--- src/rtl/pcap_stream_widener.sv ---
// pcap_stream_widener: packs the pcap parser byte stream into DATA_BYTES-wide words
// with sop/eop/keep framing, buffers them in a show-ahead FIFO and pauses the parser
// when the FIFO runs low on space.
// Optional statistics outputs (stat_pkts, stat_lastlen) are built when the macro
// PCAP_WIDENER_STATS_EN is defined.
module pcap_stream_widener #(
    parameter int DATA_BYTES  = 4,
    parameter int FIFO_DEPTH  = 8,
    parameter int PAUSE_SLACK = 2
) (
    input  logic                    CLOCK,
    input  logic                    RESET_N,
    input  logic                    in_valid,
    input  logic [7:0]              in_data,
    input  logic [7:0]              in_pktcount,
    input  logic                    in_finished,
    output logic                    in_pause,
    output logic                    out_valid,
    input  logic                    out_ready,
    output logic [8*DATA_BYTES-1:0] out_data,
    output logic [DATA_BYTES-1:0]   out_keep,
    output logic                    out_sop,
    output logic                    out_eop,
    output logic                    overflow,
    output logic                    flush_done
`ifdef PCAP_WIDENER_STATS_EN
    ,
    output logic [15:0]             stat_pkts,
    output logic [15:0]             stat_lastlen
`endif
);

    localparam int DW = 8 * DATA_BYTES;
    localparam int AW = $clog2(FIFO_DEPTH);
    localparam int CW = AW + 1;
    localparam int NW = $clog2(DATA_BYTES + 1);
    localparam int EW = DW + DATA_BYTES + 2;

    typedef enum logic [1:0] {IDLE, ACC, FLUSH, DONE} state_t;

    // Byte mask with the lowest n lanes set.
    function automatic logic [DATA_BYTES-1:0] keep_mask(input logic [NW-1:0] n);
        logic [DATA_BYTES-1:0] m;
        m = '0;
        for (int k = 0; k < DATA_BYTES; k++) begin
            if (k < int'(n)) m[k] = 1'b1;
        end
        return m;
    endfunction

    state_t              state_q, state_d;
    logic [DW-1:0]       acc_q, acc_d;
    logic [NW-1:0]       cnt_q, cnt_d;
    logic                acc_sop_q, acc_sop_d;
    logic [7:0]          last_pkt_q, last_pkt_d;
    logic                overflow_q, overflow_d;
    logic                in_pause_q, in_pause_d;
    logic [AW-1:0]       wr_ptr_q, wr_ptr_d, rd_ptr_q, rd_ptr_d;
    logic [CW-1:0]       count_q, count_d;
    logic [EW-1:0]       mem_q [FIFO_DEPTH];

    logic                acc_byte, boundary, full, pop, room;
    logic                wr_req, wr_en, wr_eop;
    logic [DATA_BYTES-1:0] wr_keep;
    logic [EW-1:0]       wr_entry, head;

    assign acc_byte = in_valid & ~in_finished & ((state_q == IDLE) | (state_q == ACC));
    assign boundary = (in_pktcount != last_pkt_q) | (state_q == IDLE);
    assign out_valid = (count_q != '0);
    assign full     = (count_q == CW'(FIFO_DEPTH));
    assign pop      = out_valid & out_ready;
    assign room     = ~full | pop;
    assign wr_entry = {acc_sop_q, wr_eop, wr_keep, acc_q};
    assign head     = mem_q[rd_ptr_q];

    // Framing FSM and accumulator: decides which word, if any, is written this cycle.
    always_comb begin
        state_d    = state_q;
        acc_d      = acc_q;
        cnt_d      = cnt_q;
        acc_sop_d  = acc_sop_q;
        last_pkt_d = last_pkt_q;
        overflow_d = overflow_q;
        wr_req     = 1'b0;
        wr_en      = 1'b0;
        wr_eop     = 1'b0;
        wr_keep    = '0;
        case (state_q)
            IDLE, ACC: begin
                if (in_finished) begin
                    state_d = (state_q == IDLE) ? DONE : FLUSH;
                end else if (acc_byte) begin
                    state_d    = ACC;
                    last_pkt_d = in_pktcount;
                    if (boundary && cnt_q != '0) begin
                        wr_req    = 1'b1;
                        wr_keep   = keep_mask(cnt_q);
                        wr_eop    = 1'b1;
                        acc_d     = '0;
                        acc_d[7:0] = in_data;
                        cnt_d     = NW'(1);
                        acc_sop_d = 1'b1;
                    end else if (!boundary && cnt_q == NW'(DATA_BYTES)) begin
                        wr_req    = 1'b1;
                        wr_keep   = '1;
                        acc_d     = '0;
                        acc_d[7:0] = in_data;
                        cnt_d     = NW'(1);
                        acc_sop_d = 1'b0;
                    end else begin
                        for (int k = 0; k < DATA_BYTES; k++) begin
                            if (k == int'(cnt_q)) acc_d[8*k +: 8] = in_data;
                        end
                        cnt_d = cnt_q + NW'(1);
                        if (boundary) acc_sop_d = 1'b1;
                    end
                    // A refused write while accumulating loses the word.
                    wr_en = wr_req & room;
                    if (wr_req && !room) overflow_d = 1'b1;
                end
            end
            FLUSH: begin
                if (cnt_q != '0) begin
                    wr_req  = 1'b1;
                    wr_keep = keep_mask(cnt_q);
                    wr_eop  = 1'b1;
                    if (room) begin
                        wr_en   = 1'b1;
                        cnt_d   = '0;
                        state_d = DONE;
                    end
                end else begin
                    state_d = DONE;
                end
            end
            default: ;
        endcase
    end

    // FIFO pointer/occupancy bookkeeping and the pause threshold.
    always_comb begin
        wr_ptr_d = wr_en ? wr_ptr_q + AW'(1) : wr_ptr_q;
        rd_ptr_d = pop ? rd_ptr_q + AW'(1) : rd_ptr_q;
        case ({wr_en, pop})
            2'b10:   count_d = count_q + CW'(1);
            2'b01:   count_d = count_q - CW'(1);
            default: count_d = count_q;
        endcase
        in_pause_d = ((FIFO_DEPTH - int'(count_d)) <= PAUSE_SLACK);
    end

    // Control and accumulator state.
    always_ff @(posedge CLOCK or negedge RESET_N) begin
        if (!RESET_N) begin
            state_q    <= IDLE;
            acc_q      <= '0;
            cnt_q      <= '0;
            acc_sop_q  <= 1'b0;
            last_pkt_q <= '0;
            overflow_q <= 1'b0;
            in_pause_q <= 1'b0;
            wr_ptr_q   <= '0;
            rd_ptr_q   <= '0;
            count_q    <= '0;
        end else begin
            state_q    <= state_d;
            acc_q      <= acc_d;
            cnt_q      <= cnt_d;
            acc_sop_q  <= acc_sop_d;
            last_pkt_q <= last_pkt_d;
            overflow_q <= overflow_d;
            in_pause_q <= in_pause_d;
            wr_ptr_q   <= wr_ptr_d;
            rd_ptr_q   <= rd_ptr_d;
            count_q    <= count_d;
        end
    end

    // FIFO storage; contents are discarded on reset by clearing the pointers.
    always_ff @(posedge CLOCK) begin
        if (wr_en) mem_q[wr_ptr_q] <= wr_entry;
    end

    assign out_data   = out_valid ? head[DW-1:0] : '0;
    assign out_keep   = out_valid ? head[DW +: DATA_BYTES] : '0;
    assign out_eop    = out_valid & head[DW+DATA_BYTES];
    assign out_sop    = out_valid & head[DW+DATA_BYTES+1];
    assign overflow   = overflow_q;
    assign in_pause   = in_pause_q;
    assign flush_done = (state_q == DONE);

`ifdef PCAP_WIDENER_STATS_EN
    function automatic logic [15:0] sat_inc16(input logic [15:0] v);
        return (v == 16'hFFFF) ? v : v + 16'd1;
    endfunction

    logic [15:0] pkt_len_q, pkt_len_d;
    logic [15:0] stat_pkts_q, stat_pkts_d;
    logic [15:0] stat_lastlen_q, stat_lastlen_d;

    // Packet length tracking and per-EOP statistics.
    always_comb begin
        pkt_len_d      = pkt_len_q;
        stat_pkts_d    = stat_pkts_q;
        stat_lastlen_d = stat_lastlen_q;
        if (acc_byte) pkt_len_d = boundary ? 16'd1 : sat_inc16(pkt_len_q);
        if (wr_en && wr_eop) begin
            stat_pkts_d    = sat_inc16(stat_pkts_q);
            stat_lastlen_d = pkt_len_q;
        end
    end

    // Statistics registers.
    always_ff @(posedge CLOCK or negedge RESET_N) begin
        if (!RESET_N) begin
            pkt_len_q      <= '0;
            stat_pkts_q    <= '0;
            stat_lastlen_q <= '0;
        end else begin
            pkt_len_q      <= pkt_len_d;
            stat_pkts_q    <= stat_pkts_d;
            stat_lastlen_q <= stat_lastlen_d;
        end
    end

    assign stat_pkts    = stat_pkts_q;
    assign stat_lastlen = stat_lastlen_q;
`endif

endmodule

--- config.mk ---
export PLATFORM = asap7
export DESIGN_NAME = pcap_stream_widener
export DESIGN_NICKNAME = d
export VERILOG_FILES = /design/src/rtl/pcap_stream_widener.sv
export SDC_FILE = /design/constraint.sdc
export NUM_CORES = 1
export LEC_CHECK = 0
export ABC_AREA = 1
export BUFFER_PORTS_ARGS = -buffer_cell BUFx2_ASAP7_75t_R
export CAP_MARGIN = 20
export CORE_ASPECT_RATIO = 0.5
export CORE_MARGIN = 0.75
export CORE_UTILIZATION = 62
export CORNER = BC
export CTS_CLUSTER_SIZE = 30
export DETAILED_ROUTE_END_ITERATION = 6
export GPL_ROUTABILITY_DRIVEN = 0
export PLACE_DENSITY_LB_ADDON = 0.12
export SYNTH_ARGS = -nofsm -noshare
export SYNTH_HDL_FRONTEND = slang
export SYNTH_SLANG_ARGS = --single-unit
export TNS_END_PERCENT = 20
--- constraint.sdc ---
# times in ps, capacitances in fF
create_clock -name CLOCK -period 357 [get_ports CLOCK]
set_clock_uncertainty 10 [all_clocks]
set_input_delay 17.85 -clock CLOCK [delete_from_list [all_inputs] [get_ports CLOCK]]
set_output_delay 17.85 -clock CLOCK [all_outputs]
set_load 10 [all_outputs]
--- asap7_excerpts/config.mk ---
# From asap7/config.mk (excerpt)
# A value set with ?= is a default, which the design's own settings replace.
export DONT_USE_CELLS          = *x1p*_ASAP7* *xp*_ASAP7*
export DONT_USE_CELLS          += SDF* ICG*
export IO_PLACER_H             ?= M4
export IO_PLACER_V             ?= M5
export MIN_ROUTING_LAYER       ?= M2
export MIN_CLK_ROUTING_LAYER   ?= M4
export MAX_ROUTING_LAYER       ?= M7
--- asap7_excerpts/tech.lef ---
# From asap7/lef/asap7_tech_1x_201209.lef (excerpt)
LAYER M2
  TYPE ROUTING ;
  DIRECTION HORIZONTAL ;
  WIDTH 0.018 ;
  PITCH 0.045 0.036 ;
END M2
LAYER M3
  TYPE ROUTING ;
  DIRECTION VERTICAL ;
  PITCH 0.036 ;
  WIDTH 0.018 ;
END M3
LAYER M4
  TYPE ROUTING ;
  DIRECTION HORIZONTAL ;
  PITCH 0.048 ;
  WIDTH 0.024 ;
END M4
LAYER M5
  TYPE ROUTING ;
  DIRECTION VERTICAL ;
  PITCH 0.048 ;
  WIDTH 0.024 ;
END M5
LAYER M6
  TYPE ROUTING ;
  DIRECTION HORIZONTAL ;
  PITCH 0.064 ;
  WIDTH 0.032 ;
END M6
LAYER M7
  TYPE ROUTING ;
  DIRECTION VERTICAL ;
  PITCH 0.064 ;
  WIDTH 0.032 ;
  TYPE ROUTING ;
  DIRECTION VERTICAL ;
END M7
# From asap7/lef/asap7sc7p5t_28_R_1x_220121a.lef (excerpt)
SITE asap7sc7p5t
  CLASS CORE ;
  SIZE 0.054 BY 0.270 ;
END asap7sc7p5t
--- asap7_excerpts/setRC.tcl ---
# From asap7/setRC.tcl (excerpt)
# Resistance in kohm and capacitance in fF, per um of wire. Final timing uses extracted values instead.
set_layer_rc -layer M2 -resistance 4.62311E-02 -capacitance 1.84542E-01
set_layer_rc -layer M3 -resistance 3.63251E-02 -capacitance 1.53955E-01
set_layer_rc -layer M4 -resistance 2.03083E-02 -capacitance 1.89434E-01
set_layer_rc -layer M5 -resistance 1.93005E-02 -capacitance 1.71593E-01
set_layer_rc -layer M6 -resistance 1.18619E-02 -capacitance 1.76146E-01
set_layer_rc -layer M7 -resistance 1.25311E-02 -capacitance 1.47030E-01
set_wire_rc -signal -resistance 3.23151E-02 -capacitance 1.73323E-01
set_wire_rc -clock -resistance 5.13971E-02 -capacitance 1.44549E-01
--- asap7_excerpts/cells.lib ---
/* Parts of the Liberty data used for synthesis and timing (excerpt, values as in the source).
   Cells: for some kinds of gate, the type with the most instances after synthesis of run 1. Some
   cells of the worst setup path after layout of run 1 are included. Some of that path's arcs have
   their delay table, with only the index points near the path's slews and loads. Of an arc's
   conditions, only those that set its delay on the path are kept. The other tables are samples, cut
   to their first index points. Units and nominal conditions, the same in each file, are given once.
   Other cells, attributes and tables are omitted. */
/* asap7/lib/NLDM/asap7sc7p5t_AO_RVT_FF_nldm_211120.lib.gz */
library (asap7sc7p5t_AO_RVT_FF_nldm_211120) {
  delay_model : table_lookup;
  capacitive_load_unit (1,ff);
  leakage_power_unit : "1pW";
  time_unit : "1ps";
  voltage_unit : "1V";
  input_threshold_pct_fall : 50;
  input_threshold_pct_rise : 50;
  nom_temperature : 0;
  nom_voltage : 0.77;
  output_threshold_pct_fall : 50;
  output_threshold_pct_rise : 50;
  slew_lower_threshold_pct_fall : 10;
  slew_lower_threshold_pct_rise : 10;
  slew_upper_threshold_pct_fall : 90;
  slew_upper_threshold_pct_rise : 90;
  operating_conditions (PVT_0P77V_0C) {
    process : 1;
    temperature : 0;
    voltage : 0.77;
  }
  lu_table_template (delay_template_7x7_x1) {
    variable_1 : input_net_transition;
    variable_2 : total_output_net_capacitance;
  }
  cell (AO21x1_ASAP7_75t_R) {
    area : 0.08748;
    leakage_power () {
      value : 82.0151;
    }
    pin (Y) {
      direction : output;
      function : "(A1 * A2) + (B)";
      timing () {
        related_pin : "B";
        timing_sense : positive_unate;
        timing_type : combinational;
        when : "(!A1 * A2)";
        cell_fall (delay_template_7x7_x1) {
          index_1 ("10, 20, 40, 80");
          index_2 ("0.72, 1.44, 2.88");
          values ( \
            "16.1007, 18.2854, 22.0666", \
            "18.1893, 20.3957, 24.1997", \
            "21.4145, 23.7052, 27.5874", \
            "26.231, 28.6314, 32.6428" \
          );
        }
      }
    }
    pin (A1) {
      direction : input;
      capacitance : 0.620008;
    }
    pin (A2) {
      direction : input;
      capacitance : 0.634173;
    }
    pin (B) {
      direction : input;
      capacitance : 0.634463;
    }
  }
}
/* asap7/lib/NLDM/asap7sc7p5t_INVBUF_RVT_FF_nldm_220122.lib.gz */
library (asap7sc7p5t_INVBUF_RVT_FF_nldm_211120) {
  lu_table_template (delay_template_7x7_x1) {
    variable_1 : input_net_transition;
    variable_2 : total_output_net_capacitance;
  }
  cell (BUFx2_ASAP7_75t_R) {
    area : 0.0729;
    pin (Y) {
      direction : output;
      function : "A";
      timing () {
        related_pin : "A";
        timing_sense : positive_unate;
        timing_type : combinational;
        cell_fall (delay_template_7x7_x1) {
          index_1 ("10, 20");
          index_2 ("2.88, 5.76, 11.52, 23.04");
          values ( \
            "17.2451, 21.0313, 27.9712, 41.4448", \
            "20.3794, 24.1683, 31.066, 44.5322" \
          );
        }
      }
    }
    pin (A) {
      direction : input;
      capacitance : 0.577042;
    }
  }
  cell (INVx1_ASAP7_75t_R) {
    area : 0.04374;
    leakage_power () {
      value : 32.6162;
    }
    pin (Y) {
      direction : output;
      function : "!A";
    }
    pin (A) {
      direction : input;
      capacitance : 0.683716;
    }
  }
}
/* asap7/lib/NLDM/asap7sc7p5t_OA_RVT_FF_nldm_211120.lib.gz */
library (asap7sc7p5t_OA_RVT_FF_nldm_211120) {
  lu_table_template (delay_template_7x7_x1) {
    variable_1 : input_net_transition;
    variable_2 : total_output_net_capacitance;
  }
  cell (OA211x2_ASAP7_75t_R) {
    area : 0.11664;
    pin (Y) {
      direction : output;
      function : "(A1 * B * C) + (A2 * B * C)";
      timing () {
        related_pin : "B";
        timing_sense : positive_unate;
        timing_type : combinational;
        when : "(A1 * A2 * C)";
        cell_fall (delay_template_7x7_x1) {
          index_1 ("5, 10");
          index_2 ("1.44, 2.88");
          values ( \
            "25.5709, 28.4498", \
            "27.1545, 30.0301" \
          );
        }
      }
    }
    pin (A1) {
      direction : input;
      capacitance : 0.541166;
    }
    pin (A2) {
      direction : input;
      capacitance : 0.570419;
    }
    pin (B) {
      direction : input;
      capacitance : 0.437017;
    }
    pin (C) {
      direction : input;
      capacitance : 0.447261;
    }
  }
  cell (OAI21x1_ASAP7_75t_R) {
    area : 0.11664;
    leakage_power () {
      value : 91.5746;
    }
    pin (Y) {
      direction : output;
      function : "(!A1 * !A2) + (!B)";
    }
    pin (A1) {
      direction : input;
      capacitance : 1.23921;
    }
    pin (A2) {
      direction : input;
      capacitance : 1.07892;
    }
    pin (B) {
      direction : input;
      capacitance : 1.37889;
    }
  }
}
/* asap7/lib/NLDM/asap7sc7p5t_SIMPLE_RVT_FF_nldm_211120.lib.gz */
library (asap7sc7p5t_SIMPLE_RVT_FF_nldm_250407) {
  lu_table_template (delay_template_7x7) {
    variable_1 : input_net_transition;
    variable_2 : total_output_net_capacitance;
  }
  cell (NOR2x1_ASAP7_75t_R) {
    area : 0.08748;
    cell_leakage_power : 45.8729;
    leakage_power () {
      value : 45.8729;
    }
    pin (Y) {
      direction : output;
      function : "(!A * !B)";
      timing () {
        related_pin : "A";
        timing_sense : negative_unate;
        timing_type : combinational;
        cell_fall (delay_template_7x7) {
          index_1 ("80, 160");
          index_2 ("0.72, 1.44, 2.88");
          values ( \
            "18.0619, 21.9238, 28.4973", \
            "23.8376, 28.8276, 37.3514" \
          );
        }
      }
    }
    pin (A) {
      direction : input;
      capacitance : 1.08944;
    }
    pin (B) {
      direction : input;
      capacitance : 1.10419;
    }
  }
}
/* asap7/lib/NLDM/asap7sc7p5t_SEQ_RVT_FF_nldm_220123.lib */
library (asap7sc7p5t_SEQ_RVT_FF_nldm_220123) {
  power_lut_template (passive_power_template_7x1) {
    variable_1 : input_transition_time;
  }
  cell (DFFHQNx1_ASAP7_75t_R) {
    area : 0.2916;
    leakage_power () {
      value : 150.698;
    }
    pin (QN) {
      direction : output;
      function : "IQN";
    }
    pin (CLK) {
      direction : input;
      capacitance : 0.52201;
      internal_power () {
        when : "(!D * !QN)";
        fall_power (passive_power_template_7x1) {
          index_1 ("5, 10");
          values ( \
            "0.729938, 0.724046" \
          );
        }
      }
    }
    pin (D) {
      direction : input;
      capacitance : 0.62135;
    }
    ff (IQN,IQNN) {
      clocked_on : "CLK";
      next_state : "!D";
    }
  }
}
* Cells and area after synthesis of run 1, for the excerpt's cell types
** Instances and area
- AO21x1 :: count 351, area 30.705 um2
- DFFHQNx1 :: count 304, area 88.646 um2
- NOR2x1 :: count 230, area 20.120 um2
- INVx1 :: count 211, area 9.229 um2
- OAI21x1 :: count 147, area 17.146 um2
- BUFx2 :: count 120, area 8.748 um2
- OA211x2 :: count 35, area 4.082 um2
- types not in the excerpt (28) :: count 438, area 64.764 um2
- all cells :: count 1836, area 243.442 um2

* Worst setup path after layout of run 1, arc by arc
With extracted wires. A load is pins plus wire; the timer also models wire resistance, so a delay can differ from the table's value at that load.
** Launch
- Path type :: register to output
- Clock arrival at the launching flip-flop :: 66.5 ps
** Arc by arc
- DFFASRHQNx1 :: timing arc CLK to QN, edge in and out rise to rise, wire delay to the input 0.0 ps, input transition 19.7 ps, fanout 4, load capacitance 4.08 fF, arc delay 54.3 ps, output arrival 120.8 ps
- BUFx4 :: timing arc A to Y, edge in and out rise to rise, wire delay to the input 0.4 ps, input transition 35.4 ps, fanout 64, load capacitance 64.03 fF, arc delay 56.7 ps, output arrival 177.9 ps
- NOR2x1 :: timing arc A to Y, edge in and out rise to fall, wire delay to the input 27.7 ps, input transition 139.1 ps, fanout 1, load capacitance 0.73 fF, arc delay 22.4 ps, output arrival 227.9 ps
- AO21x1 :: timing arc B to Y, edge in and out fall to fall, wire delay to the input 0.1 ps, input transition 26.7 ps, fanout 1, load capacitance 0.58 fF, arc delay 18.8 ps, output arrival 246.8 ps
- AO221x1 :: timing arc B2 to Y, edge in and out fall to fall, wire delay to the input 0.0 ps, input transition 9.1 ps, fanout 1, load capacitance 0.78 fF, arc delay 20.8 ps, output arrival 267.6 ps
- OA211x2 :: timing arc B to Y, edge in and out fall to fall, wire delay to the input 0.1 ps, input transition 10.0 ps, fanout 1, load capacitance 1.16 fF, arc delay 26.6 ps, output arrival 294.2 ps
- BUFx2 :: timing arc A to Y, edge in and out fall to fall, wire delay to the input 0.2 ps, input transition 11.6 ps, fanout 1, load capacitance 10.14 fF, arc delay 26.1 ps, output arrival 320.6 ps
** At the end point
- Arrival time :: 321.7 ps
- Required time :: 329.1 ps
- Setup slack :: 7.5 ps

==> results.cfg, run 1 <==
[die]
initial_core_util = 0.6320
fp.dieH_um = 15.51
row_count = 51
core_sq_um = 385.2
ios = 63
design.die.area_sq_um = 458.0
die_w_um = 29.52

[drt]
drtIter0Drc = 484
vias = 16570
wl_per_cell_um = 2.434
drcViolationCount = 0
vias_per_cell = 7.956
first_pass_iters = 6
totalWireLength_um = 5067
ant_nets = 0

[place]
io_buffers = 62
pre_cts_ws_ps = 34.54
hpwl_um = 3114
postPlaceCellArea_sq_um = 246.1

[sta]
drv_slew = 0
hold_viol_final = 0
tightestPinTransition_ps = 166.2
rsz0062_at_grt = false
period_minus_slack_ps = 349.5
finalWorstSetupSlack_ps = 7.491
setup_viol = 0
max_slew_margin = 0.4806
max_freq_mhz = 2861
post-route-period-util = 0.9790
fin_setup_tns_ps = 0

[clock_tree]
clk_latency_ps = 68
clk_pin_slew_worst_paths_ps = 20
htree_levels = 1
clockBufferDepth = 3
postCtsSetupBuffers = 0
clockRootBuffer = BUFx8
cts_tree = built
cts_made_buffers = 17
cts_sinks = 362

[yosys]
synth_cell_type_count = 35
yosysWarningCount = 1
ys_seq_area_frac = 0.4545
syn_area_sq_um = 243.4
ys_ff_latch = 362
synth_cells = 1836
avgSynthCellArea_sq_um = 0.1326

[global_routing]
grt_pass1_vias = 15390
grt_use_total = 0.1334
grt_overflow = 0
grt_pass1_wl_um = 7928
grt_max_degree = 67

[power_and_ir_drop]
power.leakage_uw = 0.1528
power_density_nw_per_um2 = 19430
peakVddDrop_mv = 12.34

[worst_setup_path]
critPathKind = flip-flop to primary output
crit_fanout = 64
end_kind = primary output
critPathLaunchType = flip-flop
r2r-start = state_q[1]
r2r_slack_ps = 11
worstRegToRegCells = 12
critical_path_arrival_ps = 322
required_ps = 329
rr_endpoint = mem_q[5][13]

[finish]
syn_to_final_growth_pct = 6.342
final_core_util = 0.6721
nets = 1966
drive_above_1_share = 0.1863
final_common_cell = AO21x1
finish.instance_area_sq_um = 258.9
n_antenna_cell = 0
final_cell_mix = AO21x1, DFFHQNx1, NOR2x1

[hold_path]
min-delay-start = in_data[7]
hold_depth = 6
hold_end = acc_q[7]
hold_path_class = input port to flip-flop

[outcome]
outcome = finished, final reports clean

[flow_run]
maxCapViolations = 0
==> worst max path at each step <==
| stage | cells after the start | to | start | slack, ps |
|---|---|---|---|---|
| floorplan | 14 | count_q[3] | cnt_q[0] | 53 |
| global placement | 11 | mem_q[2][10] | cnt_q[0] | 39 |
| detailed placement | 14 | count_q[3] | cnt_q[0] | 35 |
| CTS | 6 | out_data[8] | rd_ptr_q[0] | 10 |
| global route | 7 | out_data[12] | rd_ptr_q[1] | 2 |
| finish | 6 | out_data[8] | rd_ptr_q[0] | 7 |
==> cell families after synthesis <==
group | count (synthesis) | share of synthesized area
flip-flops | 362 | 0.4545
AO/OA/AOI/OAI | 708 | 0.3024
other | 1 | 0.0001797
adder cells (fa/ha/maj) | 1 | 0.0008385
XOR/XNOR | 16 | 0.01054
buffers and inverters | 369 | 0.08936
AND/OR/NAND/NOR | 379 | 0.1422
==> metrics by stage <==
step	hold slack, ps	std cells	power (uW)
6_report	2.045	2082	5029
5_1_grt	0.3343	2082	5146
2_1_floorplan	-9.054	1893	3706
3_5_place_dp	23.23	1966	4051
4_1_cts	0.3001	2081	5027
3_3_place_gp	23.60	1966	4044
==> cell usage after synthesis <==
library cell  count  area, sq um
AND2x2           17        1.487
AND2x4            1       0.1458
AND3x1            3       0.2624
AND4x1            1       0.1021
AND5x1            1       0.1166
AO21x1          351        30.71
AO21x2           18        1.837
AO221x1          68        9.914
AO32x1            2       0.2333
AOI21x1          42        4.899
AOI221x1          2       0.4082
BUFx2           120        8.748
BUFx3            21        1.837
BUFx4f            3       0.3499
BUFx6f            8        1.166
DFFASRHQNx1      58        21.99
DFFHQNx1        304        88.65
FAx1              1       0.2041
INVx1           211        9.229
INVx2             3       0.1750
INVx3             1      0.07290
INVx4             2       0.1750
NAND2x1         101        8.835
NAND2x2           7        1.021
NAND3x1           7        1.123
NOR2x1          230        20.12
NOR2x2            4       0.5832
NOR3x1            2       0.3208
OA211x2          35        4.082
OA21x2           43        4.389
OAI21x1         147        17.15
OR4x1             5       0.5103
TIEHIx1           1      0.04374
XNOR2x2           3       0.4811
XOR2x2           13        2.085
==> metal layers <==
| layer | vias to the layer above | track usage | wire [um] |
|---|---|---|---|
| M3 | 1083 | 0.2716 | 2459 |
| M6 | 0 | 0 | 0 |
| M5 | 0 | 0.01222 | 69 |
| M4 | 98 | 0.02396 | 624 |
| M2 | 9167 | 0.3393 | 1913 |
| M7 | - | 0 | 0 |
| M1 | 6217 | - | - |
==> sequential cells by signal, indices dropped and copies added, names as in the netlist <==
register    flops
mem_q         304
acc_q          32
acc_sop_q       1
last_pkt_q      8
state_q         2
in_pause        1
count_q         4
cnt_q           3
wr_ptr_q        3
rd_ptr_q        3
overflow        1
==> worst max-delay path: stages, from the launching register on <==
cell and delay (ps):
DFFASRHQNx1 54, BUFx4 57, NOR2x1 22, AO21x1 19
AO221x1 21, OA211x2 27, BUFx2 26
==> power breakdown <==
part	leakage (uW)	total [uW]	switching [uW]	internal [uW]
logic	0.0951	2290	1420	867
registers	0.0515	1740	114	1630
clock network	0.00620	998	522	476
total	0.153	5030	2060	2970
==> final cells by class <==
class / count / area (sq um)
Clock buffer: 23 / 5.963
Clock inverter: 6 / 0.4811
Fill cell: 1878 / 126.3
Inverter: 217 / 9.667
Multi-Input combinational cell: 1104 / 111.1
Sequential cell: 362 / 110.6
Tap cell: 128 / 3.732
Tie cell: 58 / 2.537
Timing Repair Buffer: 184 / 14.73
==> timing repair <==
action	CTS	global route
hold buffers	86	1
hold endpoints to repair	98	1
gates resized for setup	0	3
setup endpoints to repair	0	35
Note: power is estimated with default switching activity, not from simulation.
==> run 2: changes to the inputs <==
--- a/config.mk
+++ b/config.mk
@@ -10,8 +10,9 @@
 export CAP_MARGIN = 20
 export CORE_ASPECT_RATIO = 0.5
 export CORE_MARGIN = 0.75
-export CORE_UTILIZATION = 62
+export CORE_UTILIZATION = 64
 export CORNER = BC
+export CTS_BUF_LIST = BUFx4_ASAP7_75t_R BUFx8_ASAP7_75t_R
 export CTS_CLUSTER_SIZE = 30
 export DETAILED_ROUTE_END_ITERATION = 6
 export GPL_ROUTABILITY_DRIVEN = 0
==> run 2 against run 1 <==
  * Via count rose by 3.1%
  * Worst hold slack got worse by 1.9 ps
  * Die area fell by 2.9%
  * Total power rose by 4.6%
  * Flip-flop and latch count did not move
  * Count of clock-buffer cells in the layout rose by 36
  * Worst setup slack improved by 0.87 ps
  * Sequential power barely moved
  * Critical path type unchanged
  * Register-to-register slack improved by 3 ps
  * Largest cell class unchanged
  * Critical path depth did not move
  * First-iteration DRC count fell by 16%
==> results.cfg, run 2 (synthesis gave the netlist of run 1 again) <==
[drt]
vias = 17080
ant_nets = 0
drcViolationCount = 0
drtIter0Drc = 405
totalWireLength_um = 5137
vias_per_cell = 8.073
first_pass_iters = 4
wl_per_cell_um = 2.429

[finish]
regMostFlops = mem_q
finish.instance_area_sq_um = 262.1
final_cell_mix = AO21x1, DFFHQNx1, NOR2x1
reg_top3 = mem_q x304, acc_q x32, last_pkt_q x8
drive_above_1_share = 0.2006
largest_reg_flops = 304
final_common_cell = AO21x1
fillers = 1857
syn_to_final_growth_pct = 7.654
nets = 1986
n_antenna_cell = 0

[worst_setup_path]
required_ps = 329
critical_path_arrival_ps = 321
end_kind = primary output
crit_fanout = 111
critPathKind = flip-flop to primary output
critPathLaunchType = flip-flop

[global_routing]
grt_use_total = 0.1403
grt_pass1_wl_um = 8034
grt_pass1_vias = 15630
grt_overflow = 0
m4_usage = 0.03018
m3_usage = 0.2785
grt.busiest_layer = M2
grt_util_m2 = 0.3568
grt_max_degree = 112

[clock_tree]
htree_levels = 2
cts_made_buffers = 37
clockRootBuffer = BUFx8
clk_latency_ps = 63
cts_tree = built
clk_pin_slew_worst_paths_ps = 14
clockBufferDepth = 3
cts_sinks = 362

[die]
row_count = 50
fp.dieH_um = 15.29
design.die.area_sq_um = 444.7
core_sq_um = 371.8
die_w_um = 29.08
initial_core_util = 0.6548
ios = 63

[flow_run]
maxCapViolations = 0

[power_and_ir_drop]
peakVddDrop_mv = 10.11
power.leakage_uw = 0.1551
power_density_nw_per_um2 = 20070

[place]
io_buffers = 62
hpwl_um = 3232
postPlaceCellArea_sq_um = 246.5

[sta]
hold-worst-slack_ps = 0.09904
period_minus_slack_ps = 348.6
setup_viol = 0
fin_setup_tns_ps = 0
hold_viol_final = 0
post-route-period-util = 0.9766
max_freq_mhz = 2868
rsz0062_at_grt = false
tightestPinTransition_ps = 190.7
drv_slew = 0
max_slew_margin = 0.4042

[hold_path]
hold_path_class = input port to async pin

[outcome]
outcome = finished, final reports clean
-- run 2: cell types whose count changed in the layout (fill, tap and decap cells not counted), moves of 3 or more --
cell	before	now
BUFx16f	14	0
BUFx2	150	140
BUFx3	20	32
BUFx4	1	14
BUFx8	4	45
INVx2	4	8
INVx3	5	2
-- run 2: routing by layer --
metal / vias up / wire length (um)
M2: 9374 / 1925
M1: 6271 / -
M6: 0 / 2
M4: 130 / 740
M3: 1298 / 2373
M5: 2 / 95
M7: - / 0
-- run 2: layout make-up --
type,instances,area [sq um],share of cell area
repair buffers,184,14.81,0.05652
clock buffers,59,9.302,0.03549
clock inverters,5,0.2770,0.001057
tie cells,58,2.537,0.009680
inverters,217,9.696,0.03700
multi-input cells,1104,111.1,0.4241
flip-flops and latches,362,110.6,0.4221
well taps,126,3.674,0.01402
-- run 2: path summary, 6_finish.rpt --
path / end / from / slack (ps) / cells after the start
min in group CLOCK: acc_q[7] / in_data[7] / 8 / 6
hold reg to reg: mem_q[4][32] / mem_q[4][32] / 24 / 1
hold / removal: cnt_q[1] / RESET_N / 0.1 / 4
max in group asynchronous: rd_ptr_q[1] / RESET_N / 274 / 5
setup / recovery: out_data[21] / rd_ptr_q[0] / 8 / 6
setup reg to reg: mem_q[7][33] / state_q[1] / 14 / 14
-- run 2: through the flow --
step / worst slack (ps) / total power (uW) / util / instances
CTS: 13.88 / 5253 / 0.7047 / 2115
detailed placement: 32.51 / 4065 / 0.6629 / 1970
floorplan: 53.12 / 3706 / - / 1893
finish: 8.360 / 5259 / 0.7049 / 2115
global placement: 40.49 / 4052 / 0.6629 / 1970
global route: 3.772 / 5389 / 0.7049 / 2115
-- run 2: repair_timing --
item                                    CTS  global route
hold buffers                             78             0
pin swaps                                 0             0
gates resized for setup                   2             2
endpoints found under the setup margin   25             7
hold endpoints to repair                 87             0
gates cloned                              0             0
setup buffers                             3             0
-- run 2: worst max-delay path: stages (launching register included) --
cell,delay [ps]
DFFASRHQNx1,53
BUFx10,35
NOR2x1,24
AO21x1,20
AO221x1,22
OA211x2,27
BUFx2,26
-- run 2: power by group --
group | leakage [uW] | switching [uW] | internal (uW)
logic | 0.0956 | 1430 | 881
clock network | 0.00806 | 531 | 664
registers | 0.0515 | 118 | 1630
total | 0.155 | 2080 | 3180
==> run 3: changes to the inputs <==
--- a/config.mk
+++ b/config.mk
@@ -10,7 +10,7 @@
 export CAP_MARGIN = 20
 export CORE_ASPECT_RATIO = 0.5
 export CORE_MARGIN = 0.75
-export CORE_UTILIZATION = 64
+export CORE_UTILIZATION = 55
 export CORNER = BC
 export CTS_BUF_LIST = BUFx4_ASAP7_75t_R BUFx8_ASAP7_75t_R
 export CTS_CLUSTER_SIZE = 30
==> constraint.sdc (replaced) <==
# times in ps, capacitances in fF
create_clock -name CLOCK -period 440 [get_ports CLOCK]
set_clock_uncertainty 10 [all_clocks]
set_input_delay 22 -clock CLOCK [delete_from_list [all_inputs] [get_ports CLOCK]]
set_output_delay 22 -clock CLOCK [all_outputs]
set_load 10 [all_outputs]
==> run 3 against run 2 <==
  * Global-route usage shrank 1.5 points
  * Count of clock-buffer cells in the layout grew 8
  * Utilization shrank 9.9 points
  * Combinational power shrank 19%
==> results.cfg, run 3 (synthesis gave the netlist of run 1 again) <==
[power_and_ir_drop]
power_density_nw_per_um2 = 16560
pwr-share-seq = 0.330
p_clk_frac = 0.241
power.leakage_uw = 0.1541
p_switching_uw = 1701
power.internal_uw = 2639
peakVddDrop_mv = 7.552
power_frac_comb = 0.430
swShare = 0.3920

[die]
core_sq_um = 433.0
row_count = 54
die_w_um = 31.25
fp.dieH_um = 16.38
design.die.area_sq_um = 511.8
ios = 63
initial_core_util = 0.5622

[finish]
syn_to_final_growth_pct = 7.696
final_cells = 2115
largest_reg_flops = 304
finish.instance_area_sq_um = 262.2
drive_above_1_share = 0.1966
final_core_util = 0.6055
reg_top3 = mem_q x304, acc_q x32, last_pkt_q x8
final_cell_mix = AO21x1, DFFHQNx1, NOR2x1
n_antenna_cell = 0
final_common_cell = AO21x1
nets = 1972
regMostFlops = mem_q

[global_routing]
grt_max_degree = 99
grt_use_total = 0.1254
grt_overflow = 0
grt_pass1_vias = 15370
grt_pass1_wl_um = 8125

[clock_tree]
clk_latency_ps = 64
cts_made_buffers = 39
clockBufferDepth = 3
htree_levels = 2
postCtsHoldBufs = 73
cts_sinks = 362
clk_pin_slew_worst_paths_ps = 12
cts_tree = built
postCtsSetupBuffers = 0
post_cts_resize_count = 0
clockRootBuffer = BUFx8

[flow_run]
maxCapViolations = 0

[worst_setup_path]
critPathLaunchType = flip-flop
critical_path_arrival_ps = 358
cp_num_buf_inv = 2
end_kind = primary output
critPathMaxStageDelay_ps = 87
critPathKind = flip-flop to primary output
slowest_stage = DFFASRHQNx1
critPathTopFamily = flip-flops
worstPathCellList = NOR2x1 > BUFx6f > AO21x1 > AO221x1 > OA211x2 > BUFx2
crit_fanout = 61
required_ps = 408

[sta]
drv_slew = 0
setup_viol = 0
fin_setup_tns_ps = 0
tightestPinTransition_ps = 212.6
post-route-period-util = 0.8856
hold_viol_final = 0
finalWorstSetupSlack_ps = 50.31
max_slew_margin = 0.3357
rsz0062_at_grt = false
max_freq_mhz = 2566
period_minus_slack_ps = 389.7

[drt]
vias = 16660
route.m3.wl_um = 2528
drcViolationCount = 0
vias_per_cell = 7.876
wl_m4_um = 641
ant_nets = 0
totalWireLength_um = 5308
wl_per_cell_um = 2.510
m2Wirelength_um = 2039
first_pass_iters = 4
drtIter0Drc = 373

[place]
io_buffers = 62
numPlacedInstances = 1972
postPlaceCellArea_sq_um = 246.0
hpwl_um = 3287
pre_cts_ws_ps = 102.4

[outcome]
outcome = finished, final reports clean

[hold_path]
hold_path_class = input port to flip-flop
## run 3: cell count changes in the layout (fill, tap and decap cells not counted), sizes merged
| cell | before | now |
|---|---|---|
| INV | 222 | 219 |
| BUF | 243 | 235 |
| CKINVDC | 0 | 1 |
## run 3: through the flow
stage                     hold slack (ps)  total power, uW
after detailed placement            23.37             3310
after floorplan                    -4.904             3007
after global placement              23.78             3301
after global routing                4.150             4448
after CTS                           2.347             4341
final                               5.587             4340
## run 3: tightest hold or removal path, cell delays in order
cell,delay (ps)
BUFx2,10
BUFx2,12
BUFx2,15
OAI21x1,10
INVx1,5
OA21x2,16
## run 3: metal layers
| metal | track usage | share of wire | up-vias |
|---|---|---|---|
| M1 | - | - | 6247 |
| M2 | 0.3076 | 0.38 | 9195 |
| M3 | 0.2539 | 0.48 | 1085 |
| M4 | 0.03169 | 0.12 | 131 |
| M5 | 0.01714 | 0.019 | 0 |
| M6 | 0 | 0 | 0 |
| M7 | 0 | 0 | - |
## run 3: power by group through the flow
| stage | logic, uW | registers [uW] | clock network [uW] |
|---|---|---|---|
| 2_1_floorplan | 1600 | 1410 | 0 |
| 3_3_place_gp | 1840 | 1470 | 0 |
| 3_5_place_dp | 1840 | 1470 | 0 |
| 4_1_cts | 1860 | 1430 | 1050 |
| 5_1_grt | 1930 | 1430 | 1090 |
| 6_report | 1860 | 1430 | 1050 |
## run 3: final cells by class
type / instances / area [sq um]
fill: 2206 / 170.8
multi-input combinational: 1104 / 111.1
sequential: 362 / 110.6
timing repair buffer: 168 / 13.34
clock buffer: 67 / 10.41
inverter: 217 / 9.667
tap: 136 / 3.966
tie: 58 / 2.537
clock inverter: 3 / 0.4811
## run 3: path summary, 6_finish.rpt
check,cells after the start,end,from,slack [ps]
min,6,state_q[0],in_valid,6
min reg2reg,1,mem_q[4][32],mem_q[4][32],23
max in group asynchronous,2,acc_q[12],RESET_N,373
max,6,out_data[6],rd_ptr_q[1],50
min in group asynchronous,2,acc_q[2],RESET_N,8
max reg2reg,13,mem_q[0][28],state_q[1],85
